<file path="src/rtl/layer_cycle_profiler_if.sv">
// layer_cycle_profiler_if
// Pop-handshake bundle between the layer profiler FIFO and the okFP readout.
//   rd_en    : pop request from the reader
//   rd_valid : FIFO holds at least one entry
//   rd_data  : show-ahead head entry {layer_idx[5:0], cycle_cnt}, 0 when empty
// Modports: master = profiler (FIFO owner), slave = readout logic.
interface layer_cycle_profiler_if;
    logic        rd_en;
    logic        rd_valid;
    logic [31:0] rd_data;

    modport master (
        input  rd_en,
        output rd_valid,
        output rd_data
    );

    modport slave (
        output rd_en,
        input  rd_valid,
        input  rd_data
    );
endinterface

</file>
<file path="src/rtl/layer_cycle_profiler.sv">
// layer_cycle_profiler
// Measures the chip-cycle latency of each start_layer/done_layer pair and pushes one
// {layer_idx, cycle_cnt} word per completed layer into a show-ahead FIFO for okFP readout.
// Ports:
//   chip_clk, rst     : clock and synchronous active-high reset
//   start_layer       : layer start pulse from the run controller
//   done_layer        : layer done pulse from the chip
//   n_layers          : layers per network (0 means 64), sampled live
//   clear             : flush FIFO, layer index and sticky flags; forces idle
//   timeout_limit     : watchdog limit in cycles, 0 disables
//   rd                : pop handshake (rd_en / rd_valid / rd_data)
//   fifo_count        : number of stored entries
//   busy              : a layer is being measured
//   overflow, timeout : sticky flags
// Build option: define LAYER_PROF_WATCHDOG_EN to enable the timeout watchdog; otherwise
// timeout is tied to 0 and timeout_limit is ignored.
module layer_cycle_profiler #(
    parameter int unsigned DEPTH_LOG2 = 4,
    parameter int unsigned CNT_W      = 26
) (
    input  logic                         chip_clk,
    input  logic                         rst,
    input  logic                         start_layer,
    input  logic                         done_layer,
    input  logic [5:0]                   n_layers,
    input  logic                         clear,
    input  logic [31:0]                  timeout_limit,
    layer_cycle_profiler_if.master       rd,
    output logic [DEPTH_LOG2:0]          fifo_count,
    output logic                         busy,
    output logic                         overflow,
    output logic                         timeout
);

    localparam int unsigned DEPTH = 1 << DEPTH_LOG2;
    localparam logic [CNT_W-1:0]      CntOne = 1;
    localparam logic [CNT_W-1:0]      CntMax = '1;
    localparam logic [DEPTH_LOG2-1:0] PtrOne = 1;
    localparam logic [DEPTH_LOG2:0]   FillOne = 1;

    typedef enum logic {S_IDLE, S_MEASURE} state_e;

    state_e                state_q, state_d;
    logic [CNT_W-1:0]      cnt_q, cnt_d;
    logic [5:0]            layer_idx_q, layer_idx_d;
    logic [DEPTH_LOG2-1:0] wr_ptr_q, wr_ptr_d, rd_ptr_q, rd_ptr_d;
    logic [DEPTH_LOG2:0]   count_q, count_d;
    logic                  overflow_q, overflow_d;
    logic [31:0]           mem [DEPTH];

    logic       push, pop, wr_en, drop, full, empty;
    logic [5:0] last_idx;

    // Measurement FSM
    always_comb begin
        state_d = state_q;
        cnt_d   = cnt_q;
        push    = 1'b0;
        unique case (state_q)
            S_IDLE: begin
                if (start_layer) begin
                    state_d = S_MEASURE;
                    cnt_d   = CntOne;
                end
            end
            S_MEASURE: begin
                cnt_d = (cnt_q == CntMax) ? cnt_q : cnt_q + CntOne;
                if (done_layer) begin
                    push = 1'b1;
                    if (start_layer) begin
                        cnt_d = CntOne;
                    end else begin
                        state_d = S_IDLE;
                    end
                end
            end
        endcase
        if (clear) begin
            state_d = S_IDLE;
            cnt_d   = '0;
        end
    end

    // Count can only reach DEPTH, so its MSB alone marks full.
    assign full     = count_q[DEPTH_LOG2];
    assign empty    = (count_q == '0);
    assign last_idx = n_layers - 6'd1;  // n_layers == 0 yields 63, i.e. 64 layers

    // FIFO and layer index next-state; clear overrides push and pop.
    always_comb begin
        pop  = rd.rd_en && !empty && !clear;
        // A pop in the same cycle frees the slot, so a full FIFO still accepts the push.
        wr_en = push && !clear && (!full || pop);
        drop  = push && !clear && full && !pop;

        wr_ptr_d    = wr_en ? wr_ptr_q + PtrOne : wr_ptr_q;
        rd_ptr_d    = pop ? rd_ptr_q + PtrOne : rd_ptr_q;
        count_d     = count_q;
        if (wr_en && !pop) begin
            count_d = count_q + FillOne;
        end else if (pop && !wr_en) begin
            count_d = count_q - FillOne;
        end
        layer_idx_d = layer_idx_q;
        if (push) begin
            layer_idx_d = (layer_idx_q == last_idx) ? 6'd0 : layer_idx_q + 6'd1;
        end
        overflow_d  = overflow_q | drop;

        if (clear) begin
            wr_ptr_d    = '0;
            rd_ptr_d    = '0;
            count_d     = '0;
            layer_idx_d = '0;
            overflow_d  = 1'b0;
        end
    end

    always_ff @(posedge chip_clk) begin
        if (rst) begin
            state_q     <= S_IDLE;
            cnt_q       <= '0;
            layer_idx_q <= '0;
            wr_ptr_q    <= '0;
            rd_ptr_q    <= '0;
            count_q     <= '0;
            overflow_q  <= 1'b0;
        end else begin
            state_q     <= state_d;
            cnt_q       <= cnt_d;
            layer_idx_q <= layer_idx_d;
            wr_ptr_q    <= wr_ptr_d;
            rd_ptr_q    <= rd_ptr_d;
            count_q     <= count_d;
            overflow_q  <= overflow_d;
        end
    end

    // Storage carries no reset; entries are only visible through count_q.
    always_ff @(posedge chip_clk) begin
        if (wr_en) begin
            mem[wr_ptr_q] <= {layer_idx_q, cnt_q};
        end
    end

`ifdef LAYER_PROF_WATCHDOG_EN
    logic        timeout_q, timeout_d, wd_hit;
    logic [31:0] cnt_ext;

    assign cnt_ext = 32'(cnt_q);
    // Flag reads high in the very cycle the count reaches the limit, then stays sticky.
    assign wd_hit    = (state_q == S_MEASURE) && (timeout_limit != 32'd0) &&
                       (cnt_ext == timeout_limit);
    assign timeout_d = clear ? 1'b0 : (timeout_q | wd_hit);
    assign timeout   = timeout_q | wd_hit;

    always_ff @(posedge chip_clk) begin
        if (rst) begin
            timeout_q <= 1'b0;
        end else begin
            timeout_q <= timeout_d;
        end
    end
`else
    logic unused_timeout_limit;
    assign unused_timeout_limit = ^timeout_limit;
    assign timeout              = 1'b0;
`endif

    assign rd.rd_valid = !empty;
    assign rd.rd_data  = empty ? 32'd0 : mem[rd_ptr_q];
    assign fifo_count  = count_q;
    assign busy        = (state_q == S_MEASURE);
    assign overflow    = overflow_q;

endmodule
</file>
<file path="src/flat_wrapper.sv">
// flat-port wrapper written by rule: the top's interface ports become plain ports
module layer_cycle_profiler_flat 
#(
    parameter int unsigned DEPTH_LOG2 = 4,
    parameter int unsigned CNT_W      = 26
)
  (chip_clk, rst, start_layer, done_layer, n_layers, clear, timeout_limit, fifo_count, busy, overflow, timeout, rd_rd_en, rd_rd_valid, rd_rd_data);
  layer_cycle_profiler_if rd_i ();
  input  logic chip_clk;
  input  logic rst;
  input  logic start_layer;
  input  logic done_layer;
  input  logic [5:0] n_layers;
  input  logic clear;
  input  logic [31:0] timeout_limit;
  output logic [DEPTH_LOG2:0] fifo_count;
  output logic busy;
  output logic overflow;
  output logic timeout;
  input wire logic [$bits(rd_i.rd_en)-1:0] rd_rd_en;
  output wire logic [$bits(rd_i.rd_valid)-1:0] rd_rd_valid;
  output wire logic [$bits(rd_i.rd_data)-1:0] rd_rd_data;
  assign rd_i.rd_en = rd_rd_en;
  assign rd_rd_valid = rd_i.rd_valid;
  assign rd_rd_data = rd_i.rd_data;
  layer_cycle_profiler #(.DEPTH_LOG2(DEPTH_LOG2), .CNT_W(CNT_W)) u_core (.chip_clk(chip_clk), .rst(rst), .start_layer(start_layer), .done_layer(done_layer), .n_layers(n_layers), .clear(clear), .timeout_limit(timeout_limit), .rd(rd_i), .fifo_count(fifo_count), .busy(busy), .overflow(overflow), .timeout(timeout));
endmodule
</file>
<file path="config.mk">
export PLATFORM = asap7
export DESIGN_NAME = layer_cycle_profiler_flat
export DESIGN_NICKNAME = d
export VERILOG_FILES = /design/src/rtl/layer_cycle_profiler_if.sv /design/src/rtl/layer_cycle_profiler.sv /design/src/flat_wrapper.sv
export SDC_FILE = /design/constraint.sdc
export NUM_CORES = 1
export LEC_CHECK = 0
export BUFFER_PORTS_ARGS = -buffer_cell BUFx2_ASAP7_75t_R
export CAP_MARGIN = 20
export CORE_UTILIZATION = 38
export CORNER = TC
export DETAILED_ROUTE_END_ITERATION = 8
export GPL_ROUTABILITY_DRIVEN = 0
export HOLD_SLACK_MARGIN = 6.0
export PLACE_DENSITY = 0.53
export SETUP_SLACK_MARGIN = 2.0
export SYNTH_ARGS = -nofsm -noshare
export SYNTH_HDL_FRONTEND = slang
export SYNTH_SLANG_ARGS = --single-unit
</file>
<file path="constraint.sdc">
# times in ps, capacitances in fF
create_clock -name chip_clk -period 540 [get_ports chip_clk]
set_clock_uncertainty 5 [all_clocks]
set_input_delay 108 -clock chip_clk [delete_from_list [all_inputs] [get_ports chip_clk]]
set_output_delay 108 -clock chip_clk [all_outputs]
set_load 2 [all_outputs]
</file>
==> out/results.txt, run 1 <==
outcome -> complete, but fails checks
cell taking the most area after synthesis -> DFFHQNx1
# setup viols final -> 5
placed cell area -> 395 um2
CTS tree -> done
Slew headroom -> 34.7%
DP Wirelength -> 5930 um
CTS Root Cell -> BUFx8
Max Transition Viols Final -> 0
ys flop type -> DFFHQNx1
worst-skew pair later-pin latency -> 94 ps
Final period util -> 101%
number of global-route vias before repair -> 24500
clk sink count -> 563
startpoint types -> flip-flop
Worst Hold Class -> primary input to flip-flop
reg2reg path depth -> 6
crit path kind -> flip-flop to output port
first-pass GRT wire length -> 14400 um
Worst Min Path Start -> start_layer
final critical-path setup slack -> -3.75 ps
die width -> 34.2 um
Num CTS Buffers -> 34
Core Util, Final -> 40.8%
Tmin final -> 544 ps
RSZ-0062 raised after global routing -> true
total gr overflow -> 0
Cell variety after synth -> 30
number of port buffers -> 51
hold buffers post-CTS -> 0
Worst setup EP type -> output port
Max Used Layer -> M6
total power -> 0.00239 W
Worst Path Arrival -> 431 ps
M3 wire len -> 4960 um
Ant. Diodes -> 0
die area -> 0.00117 mm2
WL M2 -> 4260 um
sequential area share after synthesis -> 41.7%
largest net degree at the start of global routing -> 82
DRT Pass-1 Iters -> 4
WL M4 -> 806 um
#FFs+latches synth -> 563
final WL -> 10200 um
CTS Buffer Depth -> 3
main area contributors after synthesis -> DFFHQNx1 42%, NAND2x1 11%, OA21x2 11%
Core Area -> 0.00102 mm2
yosys warns -> 1
Max H-tree Level -> 2
worst-path maximum fanout -> 37
post-route ant nets -> 0
fmax -> 1.84 GHz
gr usage total -> 9.98%
standard-cell rows -> 118
FFs w/ async S/R, synth -> 0%
worst r2r src -> u_core.fifo_count[4]
Worst EP required -> 427 ps
Max Cap Viol -> 0
Syn Std Cell Area -> 394 um2
synth cell count leaders -> 563 x DFFHQNx1, 513 x NAND2x1, 429 x OA21x2
Chip Height -> 34.2 um
failing checks -> setup timing
Syn Area/Cell -> 0.125 um2
I/O Pins -> 85
Finished Cell Area -> 417 um2
Worst-Margin Slew -> 209 ps
leakage -> 474 nW
RR Endpoint -> u_core.mem[15][0]
layout cell share with drive strength beyond 1 -> 31.8%
dpl ws -> 50.9 ps
DR WL/cell -> 2.98 um
Final Hold Viols -> 0
hold slack -> 36.6 ps
Mapped Nets -> 3199
via/cell ratio -> 8.25
Layout Area Growth over Synthesis -> 5.99%
drt drc -> 0
PD cells -> 5740 mW/mm2
post-synth top area share -> 41.7%
Worst Hold End -> u_core.busy
synthesized netlist cell count -> 3154
DR vias -> 28100
Initial Util -> 38.5%
worst vdd ir -> 0.00339 V
Iter 0 DRT Violations -> 616
hold depth -> 2
setup slack, reg-to-reg -> 63 ps
top-count cell post-synth -> DFFHQNx1
Post-layout nets -> 3130
CTS clk-pin slew, worst paths -> 17 ps
==> metal layers <==
metal | up-vias | global-route usage, %
M1 | 10500 | -
M2 | 16100 | 25.1
M3 | 1419 | 20.7
M4 | 107 | 1.39
M5 | 2 | 1.07
M6 | 0 | 0
M7 | - | 0
==> layout by cell type, fill, tap and decap left out, drive strengths merged, types with 10 or more instances in the layout <==
| cell type | count |
|---|---|
| OR3 | 124 |
| OAI21 | 14 |
| NAND2 | 513 |
| AND2 | 24 |
| BUF | 247 |
| OA211 | 259 |
| AND4 | 10 |
| AND3 | 178 |
| INV | 303 |
| OR4 | 16 |
| DFFHQN | 563 |
| AO21 | 216 |
| AOI21 | 131 |
| OA21 | 429 |
| NOR2 | 43 |
==> critical path, stage by stage, from the launching register on <==
cell and delay [ps]:
DFFHQNx3 73, BUFx12f 27, BUFx16f 24, BUFx12f 21
OA211x2 54, OR3x1 28, OA211x2 36, OA21x2 28
BUFx2 24
==> where the power goes <==
group / internal [W] / switching (W)
Combinational: 0.0000961 / 0.0000587
Clock: 0.000508 / 0.000441
Sequential: 0.00127 / 0.0000159
Total: 0.00188 / 0.000516
==> area by class of cell <==
type                            instances  area [um2]
Tie cell                                1      0.0437
Multi-Input combinational cell       1996         195
Inverter                              301        13.3
Clock inverter                          1      0.0729
Timing Repair inverter                  1      0.0875
Timing Repair Buffer                  187        22.5
Fill cell                            4896         606
Sequential cell                       563         164
Clock buffer                           60        13.5
Tap cell                              296        8.63
==> through the flow <==
step	cells	TNS, ps
after floorplan	3154	0
after global placement	3304	0
after detailed placement	3304	0
after CTS	3375	0
after global routing	3406	-140
final	3406	-10.0
==> logic make-up after synthesis <==
logic type | Yosys count | share of synthesized area, %
flip-flops | 563 | 41.7
XOR/XNOR | 13 | 0.530
AO/OA/AOI/OAI | 1053 | 28.1
adder cells (fa/ha/maj) | 2 | 0.0852
AND/OR/NAND/NOR | 928 | 20.8
buffers and inverters | 594 | 8.79
other | 1 | 0.0111
==> flip-flops by register name (all words and copies together) (netlist names), named ones only <==
register / cells
u_core.wr_ptr_q: 4
u_core.busy: 1
u_core.rd_ptr_q: 4
u_core.layer_idx_q: 6
u_core.overflow: 1
u_core.fifo_count: 5
u_core.mem: 512
u_core.cnt_q: 26
==> worst max path at each step <==
stage	startpoint	to	slack, ps	depth (start not counted)
2_1_floorplan	flip-flop	rd_rd_data[31]	146	8
3_3_place_gp	done_layer	u_core.mem[15][21]	53	7
3_5_place_dp	done_layer	u_core.mem[15][30]	51	7
4_1_cts	flip-flop	rd_rd_data[14]	0.4	7
5_1_grt	flip-flop	rd_rd_data[4]	-12	8
6_report	flip-flop	rd_rd_data[4]	-4	8
==> what timing repair did <==
action | in CTS | in global routing
resized for setup | 28 | 55
gates cloned | 5 | 11
setup endpoints to repair | 27 | 32
pin swaps | 12 | 31
hold endpoints to repair | 0 | 0
setup buffers | 5 | 22
Power figures use the tool's default switching activity.
==> inputs of run 2 (changes only) <==
--- a/config.mk
+++ b/config.mk
@@ -10,8 +10,8 @@
 export CORE_UTILIZATION = 38
 export CORNER = TC
 export DETAILED_ROUTE_END_ITERATION = 8
-export GPL_ROUTABILITY_DRIVEN = 0
 export HOLD_SLACK_MARGIN = 6.0
+export MAX_ROUTING_LAYER = M5
 export PLACE_DENSITY = 0.53
 export SETUP_SLACK_MARGIN = 2.0
 export SYNTH_ARGS = -nofsm -noshare
==> run 2 against run 1 <==
The run still ends with setup timing unresolved. Sequential power about the same. Worst hold slack improved by 4.2 ps. Via count is 3.8% higher. Critical path type unchanged.
==> out/results.txt, run 2 (synthesis gave the netlist of run 1 again) <==
outcome -> complete, but fails checks
failing checks -> setup timing
Iter 0 DRT Violations -> 702 (+14%)
crit path kind -> flip-flop to output port
reg2reg path depth -> 8 (+2)
most common cell after layout, fill and taps aside -> DFFHQNx1
final WL -> 11100 um (+8.9%)
Ant. Diodes -> 0 (unchanged)
CTS Buffer Depth -> 3 (unchanged)
Worst-Margin Slew -> 213 ps (+3.89 ps)
Final Hold Viols -> 0 (unchanged)
CP max stage delay -> 77 ps (+4 ps)
Final period util -> 101% (+0.45 points)
Worst EP required -> 427 ps (about the same)
final critical-path setup slack -> -6.17 ps (-2.43 ps)
via/cell ratio -> 8.44 (+2.3%)
standard-cell rows -> 118 (unchanged)
Layout Area Growth over Synthesis -> 9.21%
final std cells w/o fill -> 3456 (+1.5%)
Max Transition Viols Final -> 0 (unchanged)
RePlAce Congestion -> 0.607
DR vias -> 29200 (+3.8%)
Core Util, Final -> 42.0% (+1.2 points)
Worst Path Arrival -> 433 ps (+2 ps)
largest registers -> u_core.mem: 512 flops, u_core.cnt_q: 26 flops, u_core.layer_idx_q: 6 flops
clk sink count -> 563 (unchanged)
Slowest cell on crit path -> DFFHQNx3
gr usage total -> 13.4% (+3.4 points)
startpoint types -> flip-flop
Worst path depth -> 9 (+1)
number of port buffers -> 51 (unchanged)
total gr overflow -> 0 (unchanged)
number of global-route vias before repair -> 24700 (+0.98%)
max reg flops -> 512 (unchanged)
drt drc -> 0 (unchanged)
hold buffers post-CTS -> 0 (unchanged)
Worst Hold Class -> primary input to flip-flop
hold slack -> 40.8 ps (+4.23 ps)
worst-skew pair later-pin latency -> 94 ps (about the same)
worst-path maximum fanout -> 8 (-78%)
hold depth -> 2 (unchanged)
M3 wire len -> 5500 um (+11%)
WL M2 -> 4500 um (+5.8%)
PD cells -> 5710 mW/mm2 (-0.43%)
CTS tree -> done
total power -> 0.00245 W (+2.6%)
Initial Util -> 38.5% (unchanged)
Crit path max-delay family -> buffers and inverters
Max H-tree Level -> 2 (unchanged)
CP bufs+invs -> 5 (+1)
multi-input logic area -> 195 um2 (about the same)
I/O Pins -> 85 (unchanged)
largest net degree at the start of global routing -> 65 (-21%)
fmax -> 1.83 GHz (-0.44%)
WL M4 -> 874 um (+8.4%)
# setup viols final -> 3 (-2)
sequential cell area -> 164 um2 (unchanged)
most frequent cells in the layout -> 560 x DFFHQNx1, 511 x NAND2x1, 429 x OA21x2
# fillers -> 4929 (+0.67%)
Max Cap Viol -> 0 (unchanged)
post-route ant nets -> 0 (unchanged)
RSZ-0062 raised after global routing -> true
dpl ws -> 71.4 ps (+20.4 ps)
worst vdd ir -> 0.00453 V (+34%)
DP Wirelength -> 5960 um (+0.53%)
first-pass GRT wire length -> 14800 um (+2.6%)
Num CTS Buffers -> 34 (unchanged)
Post-layout nets -> 3182 (+1.7%)
Worst setup EP type -> output port
Tmin final -> 546 ps (+2.43 ps)
Largest Register -> u_core.mem
crit path cell chain -> BUFx6f, BUFx12f, BUFx12f, BUFx16f, OA211x2, OR3x1, AND3x1, OA21x2, BUFx6f
leakage -> 511 nW (+7.9%)
Core Area -> 0.00102 mm2 (unchanged)
die width -> 34.2 um (unchanged)
Chip Height -> 34.2 um (unchanged)
CTS Root Cell -> BUFx8
DR WL/cell -> 3.20 um (+7.3%)
DRT Pass-1 Iters -> 5 (+1)
layout cell share with drive strength beyond 1 -> 33.0% (+1.1 points)
Slew headroom -> 33.5% (-1.2 points)
die area -> 0.00117 mm2 (unchanged)
CTS clk-pin slew, worst paths -> 16 ps (about the same)
dpl cells -> 3307 (+0.091%)
run 2: cell type report:
cell class              instances  share of cell area, %
repair inverters                1                 0.0271
tie cells                       1                 0.0102
clock inverters                 2                 0.0509
clock buffers                  57                   3.35
flip-flops and latches        563                   38.2
repair buffers                239                   7.90
multi-input cells            1996                   45.3
well taps                     296                   2.01
inverters                     301                   3.11
run 2: worst paths after layout:
check	from	to	slack (ps)
min	start_layer	u_core.busy	41
max reg2reg	u_core.busy	u_core.mem[10][6]	118
max	flip-flop	rd_rd_data[30]	-6
min reg2reg	u_core.mem[7][17]	u_core.mem[7][17]	48
run 2: report_power, final:
| part | switching [W] | leakage (nW) | internal [W] |
|---|---|---|---|
| combinational | 0.0000592 | 367 | 0.000100 |
| clock | 0.000453 | 22.3 | 0.000555 |
| sequential | 0.0000160 | 122 | 0.00127 |
| total | 0.000528 | 511 | 0.00193 |
run 2: what timing repair did:
item                                    4_1_cts  5_1_grt
endpoints found under the setup margin       29       29
gates resized for setup                      33      154
gates cloned                                  2       35
pin swaps                                     3       56
setup buffers                                 3       50
run 2: routing by layer:
layer	part of all wire, %	track usage [%]	vias up
M5	1.6	1.31	0
M2	41	25.0	16800
M4	7.9	1.33	130
M1	-	-	10600
M7	0	-	-
M6	0	-	0
M3	50	22.1	1672
run 2: through the flow:
| stage | TNS [ps] | cell area (um2) |
|---|---|---|
| finish | -10.9 | 430 |
| global route | -223 | 430 |
| CTS | -11.8 | 412 |
| detailed placement | 0 | 395 |
| global placement | 0 | 395 |
| floorplan | 0 | 394 |
==> inputs of run 3 (changes only) <==
--- a/config.mk
+++ b/config.mk
@@ -17,3 +17,4 @@
 export SYNTH_ARGS = -nofsm -noshare
 export SYNTH_HDL_FRONTEND = slang
 export SYNTH_SLANG_ARGS = --single-unit
+export TNS_END_PERCENT = 5
==> run 3 against run 2 <==
The flow still finishes with violations (setup timing). Combinational power fell by 3%. Sequential cell count did not move. Via count fell by 1.9%. Die area did not move. Largest power group unchanged.
==> out/results.txt, run 3 (synthesis gave the netlist of run 1 again) <==
worst-path maximum fanout -> 15 (+7)
cell-internal power -> 0.00192 W (-0.18%)
outcome -> complete, but fails checks
Max Cap Viol -> 0 (unchanged)
Iter 0 DRT Violations -> 661 (-5.8%)
clk sink count -> 563 (unchanged)
DRT Pass-1 Iters -> 4 (-1)
layout cell share with drive strength beyond 1 -> 31.8% (-1.2 points)
most common cell after layout, fill and taps aside -> DFFHQNx1
Layout Area Growth over Synthesis -> 6.47%
total gr overflow -> 0 (unchanged)
largest registers -> u_core.mem: 512 flops, u_core.cnt_q: 26 flops, u_core.layer_idx_q: 6 flops
RePlAce Congestion -> 0.607 (unchanged)
RSZ-0062 raised after global routing -> true
Chip Height -> 34.2 um (unchanged)
# setup viols final -> 13 (+10)
hold buffers post-CTS -> 0 (unchanged)
worst-skew pair later-pin latency -> 94 ps (about the same)
Final period util -> 101% (about the same)
startpoint types -> flip-flop
leakage -> 479 nW (-6.4%)
Core Area -> 0.00102 mm2 (unchanged)
largest net degree at the start of global routing -> 65 (unchanged)
DR WL/cell -> 3.11 um (-2.6%)
die width -> 34.2 um (unchanged)
Worst-Margin Slew -> 205 ps (-8.24 ps)
failing checks -> setup timing
Num CTS Buffers -> 34 (unchanged)
fmax -> 1.83 GHz (about the same)
Slew headroom -> 36.0% (+2.6 points)
hold slack -> 41.9 ps (+1.09 ps)
number of global-route vias before repair -> 24700 (-0.14%)
DP Wirelength -> 5960 um (unchanged)
DR vias -> 28600 (-1.9%)
Initial Util -> 38.5% (unchanged)
CTS clk-pin slew, worst paths -> 16 ps (about the same)
drt drc -> 0 (unchanged)
Worst Hold Class -> primary input to flip-flop
switch share -> 21.5% (about the same)
Worst setup EP type -> output port
final WL -> 10600 um (-4.2%)
first-pass GRT wire length -> 14800 um (-0.38%)
gr usage total -> 13.3% (-0.067 points)
Post-layout nets -> 3128 (-1.7%)
Worst EP required -> 427 ps (about the same)
final critical-path setup slack -> -5.90 ps (+0.271 ps)
number of port buffers -> 51 (unchanged)
Max H-tree Level -> 2 (unchanged)
CTS Root Cell -> BUFx8
I/O Pins -> 85 (unchanged)
standard-cell rows -> 118 (unchanged)
CTS Buffer Depth -> 3 (unchanged)
Final Hold Viols -> 0 (unchanged)
Ant. Diodes -> 0 (unchanged)
Tmin final -> 546 ps (-0.271 ps)
Net Switching -> 0.000527 W (-0.20%)
combinational group share of total power -> 6.3% (-0.2 points)
Core Util, Final -> 40.9% (-1.1 points)
post-route ant nets -> 0 (unchanged)
CTS tree -> done
Largest Register -> u_core.mem
via/cell ratio -> 8.41 (-0.32%)
PD cells -> 5850 mW/mm2 (+2.4%)
most frequent cells in the layout -> 560 x DFFHQNx1, 511 x NAND2x1, 429 x OA21x2
die area -> 0.00117 mm2 (unchanged)
Max Transition Viols Final -> 0 (unchanged)
dpl ws -> 71.4 ps (unchanged)
max reg flops -> 512 (unchanged)
clock network fraction of total power -> 41.1% (about the same)
Setup Total Neg Slack -> -34.7 ps (-23.7 ps)
crit path kind -> flip-flop to output port
total power -> 0.00245 W (-0.19%)
worst vdd ir -> 0.00449 V (-0.76%)
sequential power share -> 52.6% (about the same)
Worst Path Arrival -> 433 ps (about the same)
==> run 3: changes by cell type in the layout (fill, tap and decap cells not counted), sizes merged <==
cell,delta
BUF,-54
==> run 3: power groups by stage <==
stage	clock network (W)	logic (W)	registers, W
floorplan	0	0.000131	0.00133
global placement	0	0.000152	0.00133
detailed placement	0	0.000153	0.00133
CTS	0.00101	0.000153	0.00129
global route	0.00105	0.000162	0.00129
finish	0.00101	0.000155	0.00129
==> run 3: per-stage QoR <==
stage	cells	area, um2
floorplan	3154	394
detailed placement	3307	395
global route	3402	419
CTS	3368	411
finish	3402	419
global placement	3307	395
==> run 3: path summary, 6_finish.rpt <==
check	startpoint	end	slack, ps	cells after the start
worst min-delay path	start_layer	u_core.busy	42	2
worst max-delay path	flip-flop	rd_rd_data[5]	-6	9
worst min register to register	u_core.mem[7][17]	u_core.mem[7][17]	48	1
worst max register to register	u_core.busy	u_core.mem[10][6]	122	8
==> run 3: area by class of cell <==
cell class              count  area (um2)
repair inverters            1      0.0875
repair buffers            185        23.3
flip-flops and latches    563         164
tie cells                   1      0.0437
clock buffers              57        14.4
well taps                 296        8.63
clock inverters             2       0.219
multi-input cells        1996         195
fillers                  4917         605
inverters                 301        13.3
==> run 3: layer usage <==
metal	global-route usage, %	wire, um	vias to the layer above
M7	-	0	-
M6	-	0	0
M5	1.26	169	0
M4	1.37	820	131
M3	22.0	5280	1524
M2	24.8	4320	16500
M1	-	-	10400
==> run 3: critical path, cell delays in order (launching register included) <==
cell      delay (ps)
DFFHQNx3          72
BUFx16f           28
BUFx3             35
BUFx12f           24
NAND2x1            9
OA211x2           35
OR3x1             29
OA211x2           37
OA21x2            25
BUFx2             22
==> run 3: timing repair <==
item                       4_1_cts  5_1_grt
gates cloned                     1       16
setup buffers                    1       18
resized for setup               29       66
setup endpoints to repair       29       31
pin swaps                        3       19
